==> src/rtl/ch_pkg.sv <==
// Shared definitions for the cluster-head advertisement exchange (transmit and receive sides).
package ch_pkg;

    localparam int unsigned WORD_WIDTH     = 16;
    localparam logic [3:0]  PKT_TYPE_CHADV = 4'hC;

    // Header word layout: {type[15:12], reserved[11:8], seq[7:0]}
    localparam int unsigned HDR_TYPE_LSB = 12;
    localparam int unsigned HDR_SEQ_LSB  = 0;

    localparam logic [WORD_WIDTH-1:0] HOPS_UNKNOWN = 16'hFFFF;

    typedef logic [2:0] adv_state_t;
    localparam adv_state_t IDLE = 3'd0;
    localparam adv_state_t HDR  = 3'd1;
    localparam adv_state_t ID   = 3'd2;
    localparam adv_state_t HOPS = 3'd3;
    localparam adv_state_t QV   = 3'd4;

    function automatic logic [WORD_WIDTH-1:0] make_header(input logic [3:0] ptype,
                                                          input logic [7:0] seq);
        logic [WORD_WIDTH-1:0] hdr;
        hdr = '0;
        hdr[HDR_TYPE_LSB +: 4] = ptype;
        hdr[HDR_SEQ_LSB +: 8]  = seq;
        return hdr;
    endfunction

endpackage

==> src/rtl/ch_adv_serializer.sv <==
// Four-word advertisement serializer: holds each word on the valid/ready stream until accepted.
module ch_adv_serializer
    import ch_pkg::*;
#(
    parameter int unsigned DATA_W   = ch_pkg::WORD_WIDTH,
    parameter logic [3:0]  PKT_TYPE = ch_pkg::PKT_TYPE_CHADV
) (
    input  logic              clk,
    input  logic              nrst,
    input  logic              start,
    input  logic [DATA_W-1:0] ch_id,
    input  logic [DATA_W-1:0] hops,
    input  logic [DATA_W-1:0] qvalue,
    input  logic [7:0]        seq,
    input  logic              tx_ready,
    output logic [DATA_W-1:0] tx_data,
    output logic              tx_valid,
    output logic              tx_last,
    output logic              idle
);

    adv_state_t state;
    logic       fire;

    assign fire = tx_valid && tx_ready;
    assign idle = (state == IDLE);

    always_ff @(posedge clk) begin
        if (nrst) begin
            state <= IDLE;
        end else begin
            case (state)
                IDLE:    if (start) state <= HDR;
                HDR:     if (fire)  state <= ID;
                ID:      if (fire)  state <= HOPS;
                HOPS:    if (fire)  state <= QV;
                QV:      if (fire)  state <= IDLE;
                default: state <= IDLE;
            endcase
        end
    end

    always_comb begin
        tx_data  = '0;
        tx_valid = 1'b0;
        tx_last  = 1'b0;
        case (state)
            HDR: begin
                tx_valid = 1'b1;
                tx_data  = DATA_W'(make_header(PKT_TYPE, seq));
            end
            ID: begin
                tx_valid = 1'b1;
                tx_data  = ch_id;
            end
            HOPS: begin
                tx_valid = 1'b1;
                tx_data  = hops;
            end
            QV: begin
                tx_valid = 1'b1;
                tx_data  = qvalue;
                tx_last  = 1'b1;
            end
            default: ;
        endcase
    end

endmodule

==> src/rtl/ch_advertiser.sv <==
// CH advertisement transmitter: originate/relay arbitration, pending originate slot,
// per-round relay limiting and packet sequence numbering.
module ch_advertiser #(
    parameter int unsigned WORD_WIDTH = ch_pkg::WORD_WIDTH,
    parameter int unsigned MAX_HOPS   = 8,
    parameter logic [3:0]  PKT_TYPE   = ch_pkg::PKT_TYPE_CHADV
) (
    input  logic                  clk,
    input  logic                  nrst,
    input  logic                  en_CHadv,
    input  logic [WORD_WIDTH-1:0] node_ID,
    input  logic [WORD_WIDTH-1:0] node_QValue,
    input  logic                  en_relay,
    input  logic [WORD_WIDTH-1:0] fCH_ID,
    input  logic [WORD_WIDTH-1:0] fCH_Hops,
    input  logic [WORD_WIDTH-1:0] fCH_QValue,
    input  logic                  HB_reset,
    input  logic [WORD_WIDTH-1:0] HB_CHlimit,
    output logic [WORD_WIDTH-1:0] tx_data,
    output logic                  tx_valid,
    input  logic                  tx_ready,
    output logic                  tx_last,
    output logic                  busy,
    output logic                  relay_dropped
);

    localparam logic [WORD_WIDTH-1:0] MAX_HOPS_W = WORD_WIDTH'(MAX_HOPS);

    logic [WORD_WIDTH-1:0] cap_id, cap_hops, cap_qv;
    logic [WORD_WIDTH-1:0] pend_id, pend_qv;
    logic [WORD_WIDTH-1:0] relay_cnt, cnt_base, cnt_next;
    logic [7:0]            seq;
    logic                  pending_orig;
    logic                  idle, start;
    logic                  take_pend, take_orig, take_relay;

    // A heartbeat in the same cycle clears the count before the limit check.
    assign cnt_base   = HB_reset ? '0 : relay_cnt;
    assign cnt_next   = (cnt_base == '1) ? cnt_base : cnt_base + WORD_WIDTH'(1);

    assign take_pend  = idle && pending_orig;
    assign take_orig  = idle && !pending_orig && en_CHadv;
    assign take_relay = idle && !pending_orig && !en_CHadv && en_relay
                        && (fCH_Hops < MAX_HOPS_W) && (cnt_base < HB_CHlimit);
    assign start      = take_pend || take_orig || take_relay;
    assign busy       = !idle || pending_orig;

    always_ff @(posedge clk) begin
        if (nrst) begin
            cap_id        <= '0;
            cap_hops      <= '0;
            cap_qv        <= '0;
            pend_id       <= '0;
            pend_qv       <= '0;
            pending_orig  <= 1'b0;
            relay_cnt     <= '0;
            seq           <= '0;
            relay_dropped <= 1'b0;
        end else begin
            relay_dropped <= en_relay && !take_relay;
            relay_cnt     <= take_relay ? cnt_next : cnt_base;

            if (tx_valid && tx_ready && tx_last)
                seq <= seq + 8'd1;

            if (take_pend) begin
                cap_id   <= pend_id;
                cap_hops <= '0;
                cap_qv   <= pend_qv;
            end else if (take_orig) begin
                cap_id   <= node_ID;
                cap_hops <= '0;
                cap_qv   <= node_QValue;
            end else if (take_relay) begin
                cap_id   <= fCH_ID;
                cap_hops <= fCH_Hops + WORD_WIDTH'(1);
                cap_qv   <= fCH_QValue;
            end

            // An originate arriving while the slot is being served refills it.
            if (en_CHadv && !take_orig) begin
                pending_orig <= 1'b1;
                pend_id      <= node_ID;
                pend_qv      <= node_QValue;
            end else if (take_pend) begin
                pending_orig <= 1'b0;
            end
        end
    end

    ch_adv_serializer #(
        .DATA_W   (WORD_WIDTH),
        .PKT_TYPE (PKT_TYPE)
    ) u_ser (
        .clk      (clk),
        .nrst     (nrst),
        .start    (start),
        .ch_id    (cap_id),
        .hops     (cap_hops),
        .qvalue   (cap_qv),
        .seq      (seq),
        .tx_ready (tx_ready),
        .tx_data  (tx_data),
        .tx_valid (tx_valid),
        .tx_last  (tx_last),
        .idle     (idle)
    );

endmodule

==> config.mk <==
export PLATFORM = ihp-sg13g2
export DESIGN_NAME = ch_advertiser
export DESIGN_NICKNAME = d
export VERILOG_FILES = /design/src/rtl/ch_pkg.sv /design/src/rtl/ch_adv_serializer.sv /design/src/rtl/ch_advertiser.sv
export SDC_FILE = /design/constraint.sdc
export NUM_CORES = 1
export LEC_CHECK = 0
export ABC_AREA = 0
export BUFFER_PORTS_ARGS = -buffer_cell sg13g2_buf_2
export CAP_MARGIN = 25
export CORE_MARGIN = 22
export CORE_UTILIZATION = 54
export DETAILED_ROUTE_END_ITERATION = 10
export GPL_TIMING_DRIVEN = 0
export PLACE_DENSITY = 0.85
export SLEW_MARGIN = 20
export SYNTH_ARGS = -nofsm -noshare
export SYNTH_HDL_FRONTEND = slang
export SYNTH_HIERARCHICAL = 1
export SYNTH_SLANG_ARGS = --single-unit
==> constraint.sdc <==
create_clock -name clk -period 3.5 [get_ports clk]
set_clock_uncertainty 0.15 [all_clocks]
set_input_delay 0.175 -clock clk [delete_from_list [all_inputs] [get_ports clk]]
set_output_delay 0.175 -clock clk [all_outputs]
set_load 0.01 [all_outputs]
**Yosys cells after proc, flatten, opt, wreduce, memory -nomap -nowiden**

Cells that the tools add are included.

- Bits in registers: 109

- Order comparisons: 2
- Reduce and logical (&&, ||, !) cells: 25
- Add/sub/neg operators: 3
- Mux-type cells: 20
- Eq/ne operators: 10

Operators by type and width:

| kind | count |
|---|---|
| two-way mux 16 bit | 9 |
| case mux 16 bit (4 select lines) | 1 |
| adder 16 x 1 -> 16 bit, second input constant | 2 |
| equality test 16 bit, second input constant | 1 |
| less-than comparator 16 bit | 1 |
| less-than comparator 16 x 4 -> 1 bit, second input constant | 1 |
| two-way mux 3 bit | 5 |
| case mux 3 bit (5 select lines) | 1 |
| logical AND 1 bit | 11 |
| != test 2 x 1 -> 1 bit, second input constant | 5 |
| adder 8 x 1 -> 8 bit, second input constant | 1 |
| equality test 3 x 2 -> 1 bit, second input constant | 2 |
| zero test 1 bit | 5 |
| AND reduction 5 bit | 1 |
| two-way mux 1 bit | 4 |
| OR reduction 4 bit | 1 |
| equality test 3 x 1 -> 1 bit, second input constant | 1 |
| equality test 3 bit, second input constant | 1 |
| zero test 3 bit | 1 |
| logical OR 1 bit | 3 |
| nonzero test 3 bit | 1 |
| OR reduction 3 bit | 1 |
| nonzero test 2 bit | 1 |

**Logic depth before layout (Yosys ltp)**

Gate-level depths: netlist (run 1).

- Depth after elaboration: 9
- Gate-level depth with buffers: 13
- Gate-level depth less buffers: 9

**Modules after synthesis**

Netlist (run 1), hierarchy kept.

Modules (own cells, without submodules):

| module | area each (sq um) | cells an instance | instances |
|---|---|---|---|
| ch_advertiser | 10548.8 | 703 | 1 |
| ch_adv_serializer | 1193.8 | 102 | 1 |

**Worst setup path after synthesis (run 1)**

No wires, ideal clock.

- Path type: reg-to-reg
- Start: reg u_ser.state[0]
- End: reg u_ser.state[0]
- Cell stages (with the launch flop): 13
- Arrival: 1.532 ns
- Slack: 1.689 ns
- Cells stage by stage: dfrbpq_1 -> buf_16 -> buf_2 -> nor3_1 -> inv_1 -> nor2_2 -> nand4_1 -> a22oi_1 -> buf_4 -> buf_8 -> mux2_1 -> o21ai_1 -> nor3_1

- Word-level cells in the longest chain between the ends: 9

Ends and longest elaborated chain:

| item | RTL line | text |
|---|---|---|
| start, declared | ch_adv_serializer.sv:22 | `adv_state_t state;` |
| start signal, assigned | ch_adv_serializer.sv:30 | `state <= IDLE;` |
| start signal, assigned | ch_adv_serializer.sv:33 | `IDLE: if (start) state <= HDR;` |
| start signal, assigned | ch_adv_serializer.sv:34 | `HDR: if (fire) state <= ID;` |
| zero test 3 bit * | ch_adv_serializer.sv:26 | `assign idle = (state == IDLE);` |
| via idle | ch_advertiser.sv:34 | `logic idle, start;` |
| logical AND 1 bit | ch_advertiser.sv:42, ch_advertiser.sv:43 |  |
| logical AND 1 bit (2 in series) | ch_advertiser.sv:43 | `assign take_relay = idle && !pending_orig && !en_CHadv && en_relay` |
| logical AND 1 bit (2 in series) | ch_advertiser.sv:44 | `&& (fCH_Hops < MAX_HOPS_W) && (cnt_base < HB_CHlimit);` |
| logical OR 1 bit * | ch_advertiser.sv:45 | `assign start = take_pend \|\| take_orig \|\| take_relay;` |
| via start | ch_advertiser.sv:34 |  |
| != test 2 x 1 -> 1 bit (no line) * | n/a |  |
| AND reduction 5 bit (no line) * | n/a |  |

The timed path passes the listed nets; every way through them passes the cells marked *.
A chain may end at the register's enable or synchronous reset.

**Worst setup path in the final report (run 1)**

- Start: reg u_ser.state[0]
- End: reg cap_id[11]

- Word-level cells in the longest chain between the ends: 7

Ends and longest elaborated chain:

| item | RTL line | text |
|---|---|---|
| zero test 3 bit * | ch_adv_serializer.sv:26 |  |
| via idle | ch_advertiser.sv:34 |  |
| logical AND 1 bit | ch_advertiser.sv:42, ch_advertiser.sv:43 |  |
| logical AND 1 bit (2 in series) | ch_advertiser.sv:43 |  |
| logical AND 1 bit (2 in series) | ch_advertiser.sv:44 |  |
| nonzero test 3 bit (no line) | n/a |  |
| end signal, assigned | ch_advertiser.sv:67 | `cap_id <= pend_id;` |
| end signal, assigned | ch_advertiser.sv:71 | `cap_id <= node_ID;` |
| end signal, assigned | ch_advertiser.sv:75 | `cap_id <= fCH_ID;` |
| end, declared | ch_advertiser.sv:29 | `logic [WORD_WIDTH-1:0] cap_id, cap_hops, cap_qv;` |

Marked as above.

==> results of run 1 <==
-- per-stage QoR --
step / std cells / util / hold slack, ps / cell area, µm²
2_1_floorplan: 912 / - / 77.7 / 12500
3_3_place_gp: 1031 / 0.642 / 114 / 13600
3_5_place_dp: 1082 / 0.660 / 117 / 14000
4_1_cts: 1141 / 0.726 / 0.755 / 15400
5_1_grt: 1141 / 0.726 / 21.2 / 15400
6_report: 1141 / 0.726 / 13.6 / 15400
-- cells by family after synthesis --
family	synth area share
xor+xnor	0.0185
simple gates	0.284
flops	0.455
buf+inv	0.0660
other cells	0.00124
compound gates	0.158
mux	0.0170
-- per-layer routing --
layer	track usage	wire length [µm]
Metal2	0.265	14600
Metal3	0.165	12400
Metal4	0.000123	1130
Metal5	0.000672	105
-- state kept, by name (all words and copies together), names as in the netlist, 3 cells and up --
signal / cells
cap_id: 16
u_ser/state: 3
pend_id: 16
cap_qv: 16
cap_hops: 16
seq: 8
pend_qv: 16
relay_cnt: 16
-- report_power, final --
group	internal (W)	switching [W]
Sequential	0.00183	0.0000483
Clock	0.000687	0.000358
Combinational	0.000308	0.000369
-- area by class of cell --
type	count	area [µm²]
Fill cell	1003	5800
Tie cell	109	791
Timing Repair Buffer	209	2090
Sequential cell	109	5340
Inverter	23	125
Clock buffer	17	749
Clock inverter	3	16.3
Buffer	57	650
Multi-Input combinational cell	614	5610
-- cell usage in the layout (no fill, tap or decap), types with 3 or more instances in the layout --
| master | instances |
|---|---|
| dlygate4sd3_1 | 39 |
| a22oi_1 | 6 |
| xor2_1 | 6 |
| o21ai_1 | 24 |
| dfrbpq_1 | 109 |
| nor4_1 | 4 |
| nor2_1 | 59 |
| buf_16 | 17 |
| a21o_1 | 11 |
| nand3_1 | 60 |
| buf_2 | 126 |
| tiehi | 109 |
| nand4_1 | 5 |
| buf_4 | 3 |
| nand2b_1 | 45 |
| and2_1 | 56 |
| or2_1 | 4 |
| xnor2_1 | 9 |
| buf_1 | 87 |
| nor2_2 | 3 |
| mux2_1 | 11 |
| nor2b_2 | 3 |
| buf_8 | 11 |
| inv_1 | 26 |
| nor3_1 | 11 |
| a221oi_1 | 4 |
| and3_1 | 4 |
| a21oi_1 | 150 |
| nand2_1 | 115 |
| nand3b_1 | 8 |
| nor2b_1 | 10 |
-- repair_timing --
item	in CTS	in global routing
hold buffers	39	0
setup buffers	0	0
hold endpoints to repair	39	0
-- tightest hold or removal path: stages --
cell and delay (ps):
buf_2 70, xor2_1 70, nor2_1 70, nor3_1 40
-- path summary, 6_finish.rpt --
| kind | start | endpoint | cells after the start |
|---|---|---|---|
| setup / recovery | u_ser/state[0] | cap_id[11] | 15 |
| hold / removal | fCH_Hops[1] | cap_hops[1] | 4 |
| setup reg to reg | u_ser/state[0] | cap_id[11] | 15 |
| hold reg to reg | cap_hops[9] | cap_hops[9] | 1 |
==> results.md, run 1 <==
* Final period utilization at 0.855
* Fin worst setup slack at 507 ps
* Top post-synthesis cells by area: dfrbpq_1, a21oi_1, nand2_1, nand3_1, and2_1
* CP most frequent cell: buf_1
* CTS max path bufs at 2
* Critical Path AT at 3010 ps
* Minimum clock period at 2990 ps
* Total Routing Usage GR at 0.105
* IO Count at 122
* Seq/Total Area, Yosys at 0.455
* Final Total Pwr at 0.00360 W
* Peak VDD IR at 4.72 mV
* Avg Cell Area, Syn at 14.6 µm²
* CP endpoint kind: register
* Failing checks: max-fanout violations
* Top-count cell post-synth: a21oi_1
* Placer's final routability congestion estimate at 0.546
* Die X at 191 µm
* Final Hold Viols at 0
* Seq cells post-synth at 109
* CTS Root Cell: buf_8
* Die height at 191 µm
* Req. time, crit path at 3510 ps
* WL/cell at 24.7 µm
* Initial Utilization at 0.555
* Count of cell types in the netlist at 34
* Post-synth top flop: dfrbpq_1
* Core area at 21200 µm²
* CTS tree: done
* Total congestion overflow at 0
* Worst path max stage delay at 280 ps
* Final nets at 1242
* Antenna Cells at 0
* Initial drt markers at 363
* Routed Antenna Nets at 0
* Die ar. at 36700 µm²
* RSZ-0062 raised after global routing: false
* DR vias at 6456
* Row cnt at 38
* Slew Limit Headroom at 0.871
* Final HPWL from detailed placement at 22.1 mm
* Top cell type's share of synthesized area at 0.455
* Hold WC Path Type: in2reg
* Buffers & Inverters on Critical Path at 9
* DRT Pass-1 Iters at 5
* # setup viols final at 0
* Well Taps at 0
* Routed wire length at 28.2 mm
* Fmax at 0.334 GHz
* Max Cap Violations at 0
* Actual slew at the worst max-slew pin at 323 ps
* Vias in the first global route at 6507
* # resized after CTS at 0
* Fraction of layout cells with a size suffix above 1 at 0.144
* Synth Instances at 805
* P_leak at 461 nW
* Vias per cell at 5.66
* Initial antenna violation count at 0
* Top delay family on crit path: buffers and inverters
* Reg2Reg Setup Slack at 510 ps
* H-tree Lvls at 4
* DRC viols at 0
* Largest net degree at the start of global routing at 17
* Setup TNS at 0 ps
* Commonest cells in the netlist: a21oi_1, nand2_1, dfrbpq_1
* Clock slew at reported path FFs at 30 ps
* Largest area contributor in the netlist: dfrbpq_1
* CTS Sinks at 109
* CP max stage cell: buf_1
* Post-place setup slack at 660 ps
* Crit Path Class: reg2reg
* Status: finished with violations
* Clock Latency Late Sink at 300 ps
* Max-fanout violation count at 1
* Power Dens Cells at 234 nW/µm²
* CP cell instances: buf_16, buf_1, buf_2, buf_1, nor3_1, inv_1, nor2_2, nand4_1, a22oi_1, buf_4, buf_1, buf_8, buf_1, nand2_1, a21oi_1
* Largest fanout on the critical path at 8
* Synth warn at 4
* Element type at the critical path start: register
* Final Max Tran Viols at 0
* Post-Syn Area at 11700 µm²
* CTS Buf Count at 17
* First-pass GRT wire length at 43.8 mm
* Syn-to-layout area delta at 30.9%
* Port-buffer cells at 119
(Power assumes the default switching activity.)
==> inputs of run 2 (changes only) <==
==> constraint.sdc (replaced) <==
create_clock -name clk -period 3.5 [get_ports clk]
set_clock_uncertainty 0.15 [all_clocks]
set_input_delay 0.875 -clock clk [delete_from_list [all_inputs] [get_ports clk]]
set_output_delay 0.875 -clock clk [all_outputs]
set_load 0.01 [all_outputs]
==> run 2 against run 1 <==
  * Routed wire length is 5.3% lower
  * Largest power group unchanged
  * Fmax is 0.89% higher
  * Design area is 4.1% lower
  * Critical path type unchanged
  * Worst setup slack better by 26 ps
  * Count of clock-buffer cells in the layout stayed put
  * Core utilization is 3.0 points lower
  * Clock power hardly changed
  * The run still ends with max-fanout violations unresolved
  * Power is 1.1% lower
  * Sequential share of layout area is 1.5 points higher
  * First-iteration DRC count is 19% lower
  * Final cell count is 3.4% lower
  * Flip-flop and latch count stayed put
==> results.md, run 2 (synthesis gave the netlist of run 1 again) <==
* Status: finished with violations
* Failing checks: max-fanout violations
* Most frequent cells in the layout: a21oi_1, buf_2, nand2_1, dfrbpq_1, tiehi
* # resized after CTS at 0 (unchanged)
* Routed Antenna Nets at 0 (unchanged)
* Critical Path AT at 2990 ps (-20 ps)
* Initial antenna violation count at 0 (unchanged)
* Fmax at 0.337 GHz (+0.89%)
* Reg2Reg Setup Slack at 530 ps (+30 ps)
* Final nets at 1203 (-3.1%)
* Largest net degree at the start of global routing at 17 (unchanged)
* Placer's final routability congestion estimate at 0.546 (unchanged)
* Routed wire length on Metal3 at 12.1 mm (-1.9%)
* Final Hold Viols at 0 (unchanged)
* Buffers & Inverters on Critical Path at 9 (unchanged)
* Critical Path Source: u_ser/state[0]
* DR vias at 6172 (-4.4%)
* Crit path to: cap_id[2]
* RSZ-0062 raised after global routing: false
* Worst r2r path cells at 15 (unchanged)
* CTS Sinks at 109 (unchanged)
* CTS Root Cell: buf_8
* Hold WS at 121 ps (+108 ps)
* Worst path max stage delay at 280 ps (about the same)
* Power Dens Cells at 242 nW/µm² (+3.2%)
* IO Count at 122 (unchanged)
* WL/cell at 24.2 µm (-1.9%)
* Die height at 191 µm (unchanged)
* Vias per cell at 5.60 (-1.0%)
* # setup viols final at 0 (unchanged)
* CTS tree: done
* CTS max path bufs at 2 (unchanged)
* CTS Buf Count at 17 (unchanged)
* Req. time, crit path at 3520 ps (about the same)
* Total congestion overflow at 0 (unchanged)
* Setup TNS at 0 ps (unchanged)
* Fraction of layout cells with a size suffix above 1 at 0.149 (+0.00509)
* DRT Pass-1 Iters at 5 (unchanged)
* Port-buffer cells at 119 (unchanged)
* Reg2reg end: cap_id[2]
* Max Cap Violations at 0 (unchanged)
* Critical path depth in cells at 15 (unchanged)
* Initial drt markers at 294 (-19%)
* H-tree Lvls at 4 (unchanged)
* Hold WC Path Type: reg2reg
* Routed wire length at 26.7 mm (-5.3%)
* Reg-to-reg startpoint: u_ser/state[0]
* Initial Utilization at 0.555 (unchanged)
* Final period utilization at 0.848 (-0.00752)
* Largest fanout on the critical path at 8 (unchanged)
* Most common cell after layout, fill and taps aside: a21oi_1
* Metal4 routed WL at 791 µm (-30%)
* Final Max Tran Viols at 0 (unchanged)
* Actual slew at the worst max-slew pin at 293 ps (-30.4 ps)
* Syn-to-layout area delta at 25.5%
* Clock slew at reported path FFs at 30 ps (about the same)
* Slew Limit Headroom at 0.883 (+0.0121)
* Setup repair bufs after CTS at 0 (unchanged)
* P_leak at 480 nW (+4.1%)
* CP endpoint kind: register
* Top delay family on crit path: buffers and inverters
* Max-fanout violation count at 1 (unchanged)
* Peak VDD IR at 4.15 mV (-12%)
* CP cell instances: buf_16, buf_1, buf_2, buf_1, nor3_1, inv_1, nor2_2, nand4_1, a22oi_1, buf_4, buf_1, buf_8, buf_1, nand2_1, a21oi_1
* Die ar. at 36700 µm² (unchanged)
* Element type at the critical path start: register
* DRC viols at 0 (unchanged)
* Antenna Cells at 0 (unchanged)
* CP max stage cell: nor3_1
* Die X at 191 µm (unchanged)
* CP most frequent cell: buf_1
* Row cnt at 38 (unchanged)
* Crit Path Class: reg2reg
* Total Routing Usage GR at 0.0995 (-0.00529)
* Well Taps at 0 (unchanged)
* Core area at 21200 µm² (unchanged)
* Post-CTS Hold Buffers at 0 (-100%)
* Metal2 WL at 13.7 mm (-5.8%)
* First-pass GRT wire length at 41.7 mm (-4.7%)
* Vias in the first global route at 6321 (-2.9%)
* Clock Latency Late Sink at 300 ps (about the same)
* Minimum clock period at 2970 ps (-26.3 ps)
* Final HPWL from detailed placement at 22.1 mm (unchanged)
## run 2: layer usage
metal / up-vias / part of all wire / track usage
Metal2: 2726 / 0.51 / 0.245
Metal1: 3283 / - / -
Metal5: - / 0.0015 / 0
Metal4: 6 / 0.030 / 0.000123
Metal3: 157 / 0.45 / 0.162
## run 2: cell type report
class	count	area, µm²
Buffer	57	650
Clock buffer	17	749
Clock inverter	3	16.3
Fill cell	1078	6430
Inverter	23	125
Multi-Input combinational cell	614	5610
Sequential cell	109	5340
Tie cell	109	791
Timing Repair Buffer	170	1450
## run 2: metrics by stage
step	std cells	setup slack [ps]	instance area [µm²]	utilization	total power (W)
final	1102	533	14700	0.696	0.00357
after global routing	1102	325	14700	0.696	0.00369
after CTS	1102	600	14700	0.696	0.00357
after detailed placement	1082	423	14000	0.660	0.00253
after global placement	1031	878	13600	0.642	0.00247
after floorplan	912	1160	12500	-	0.00229
## run 2: worst reg2reg max path: stages, from the launching register on
cell and delay, ps:
dfrbpq_1 250, buf_16 110, buf_1 140, buf_2 130
buf_1 160, nor3_1 280, inv_1 130, nor2_2 150
nand4_1 200, a22oi_1 190, buf_4 150, buf_1 260
buf_8 150, buf_1 170, nand2_1 140, a21oi_1 80
## run 2: worst min path at each step
stage / startpoint / endpoint / slack (ps) / cells past startpoint
floorplan: cap_hops[4] / cap_hops[4] / 100 / 1
finish: cap_hops[9] / cap_hops[9] / 120 / 1
global placement: cap_hops[13] / cap_hops[13] / 110 / 1
global route: cap_hops[9] / cap_hops[9] / 130 / 1
detailed placement: cap_hops[12] / cap_hops[12] / 120 / 1
CTS: cap_hops[9] / cap_hops[9] / 120 / 1
## run 2: report_power, final
| group | switching (W) | internal, W |
|---|---|---|
| logic | 0.000358 | 0.000284 |
| registers | 0.0000481 | 0.00183 |
| clock network | 0.000354 | 0.000687 |
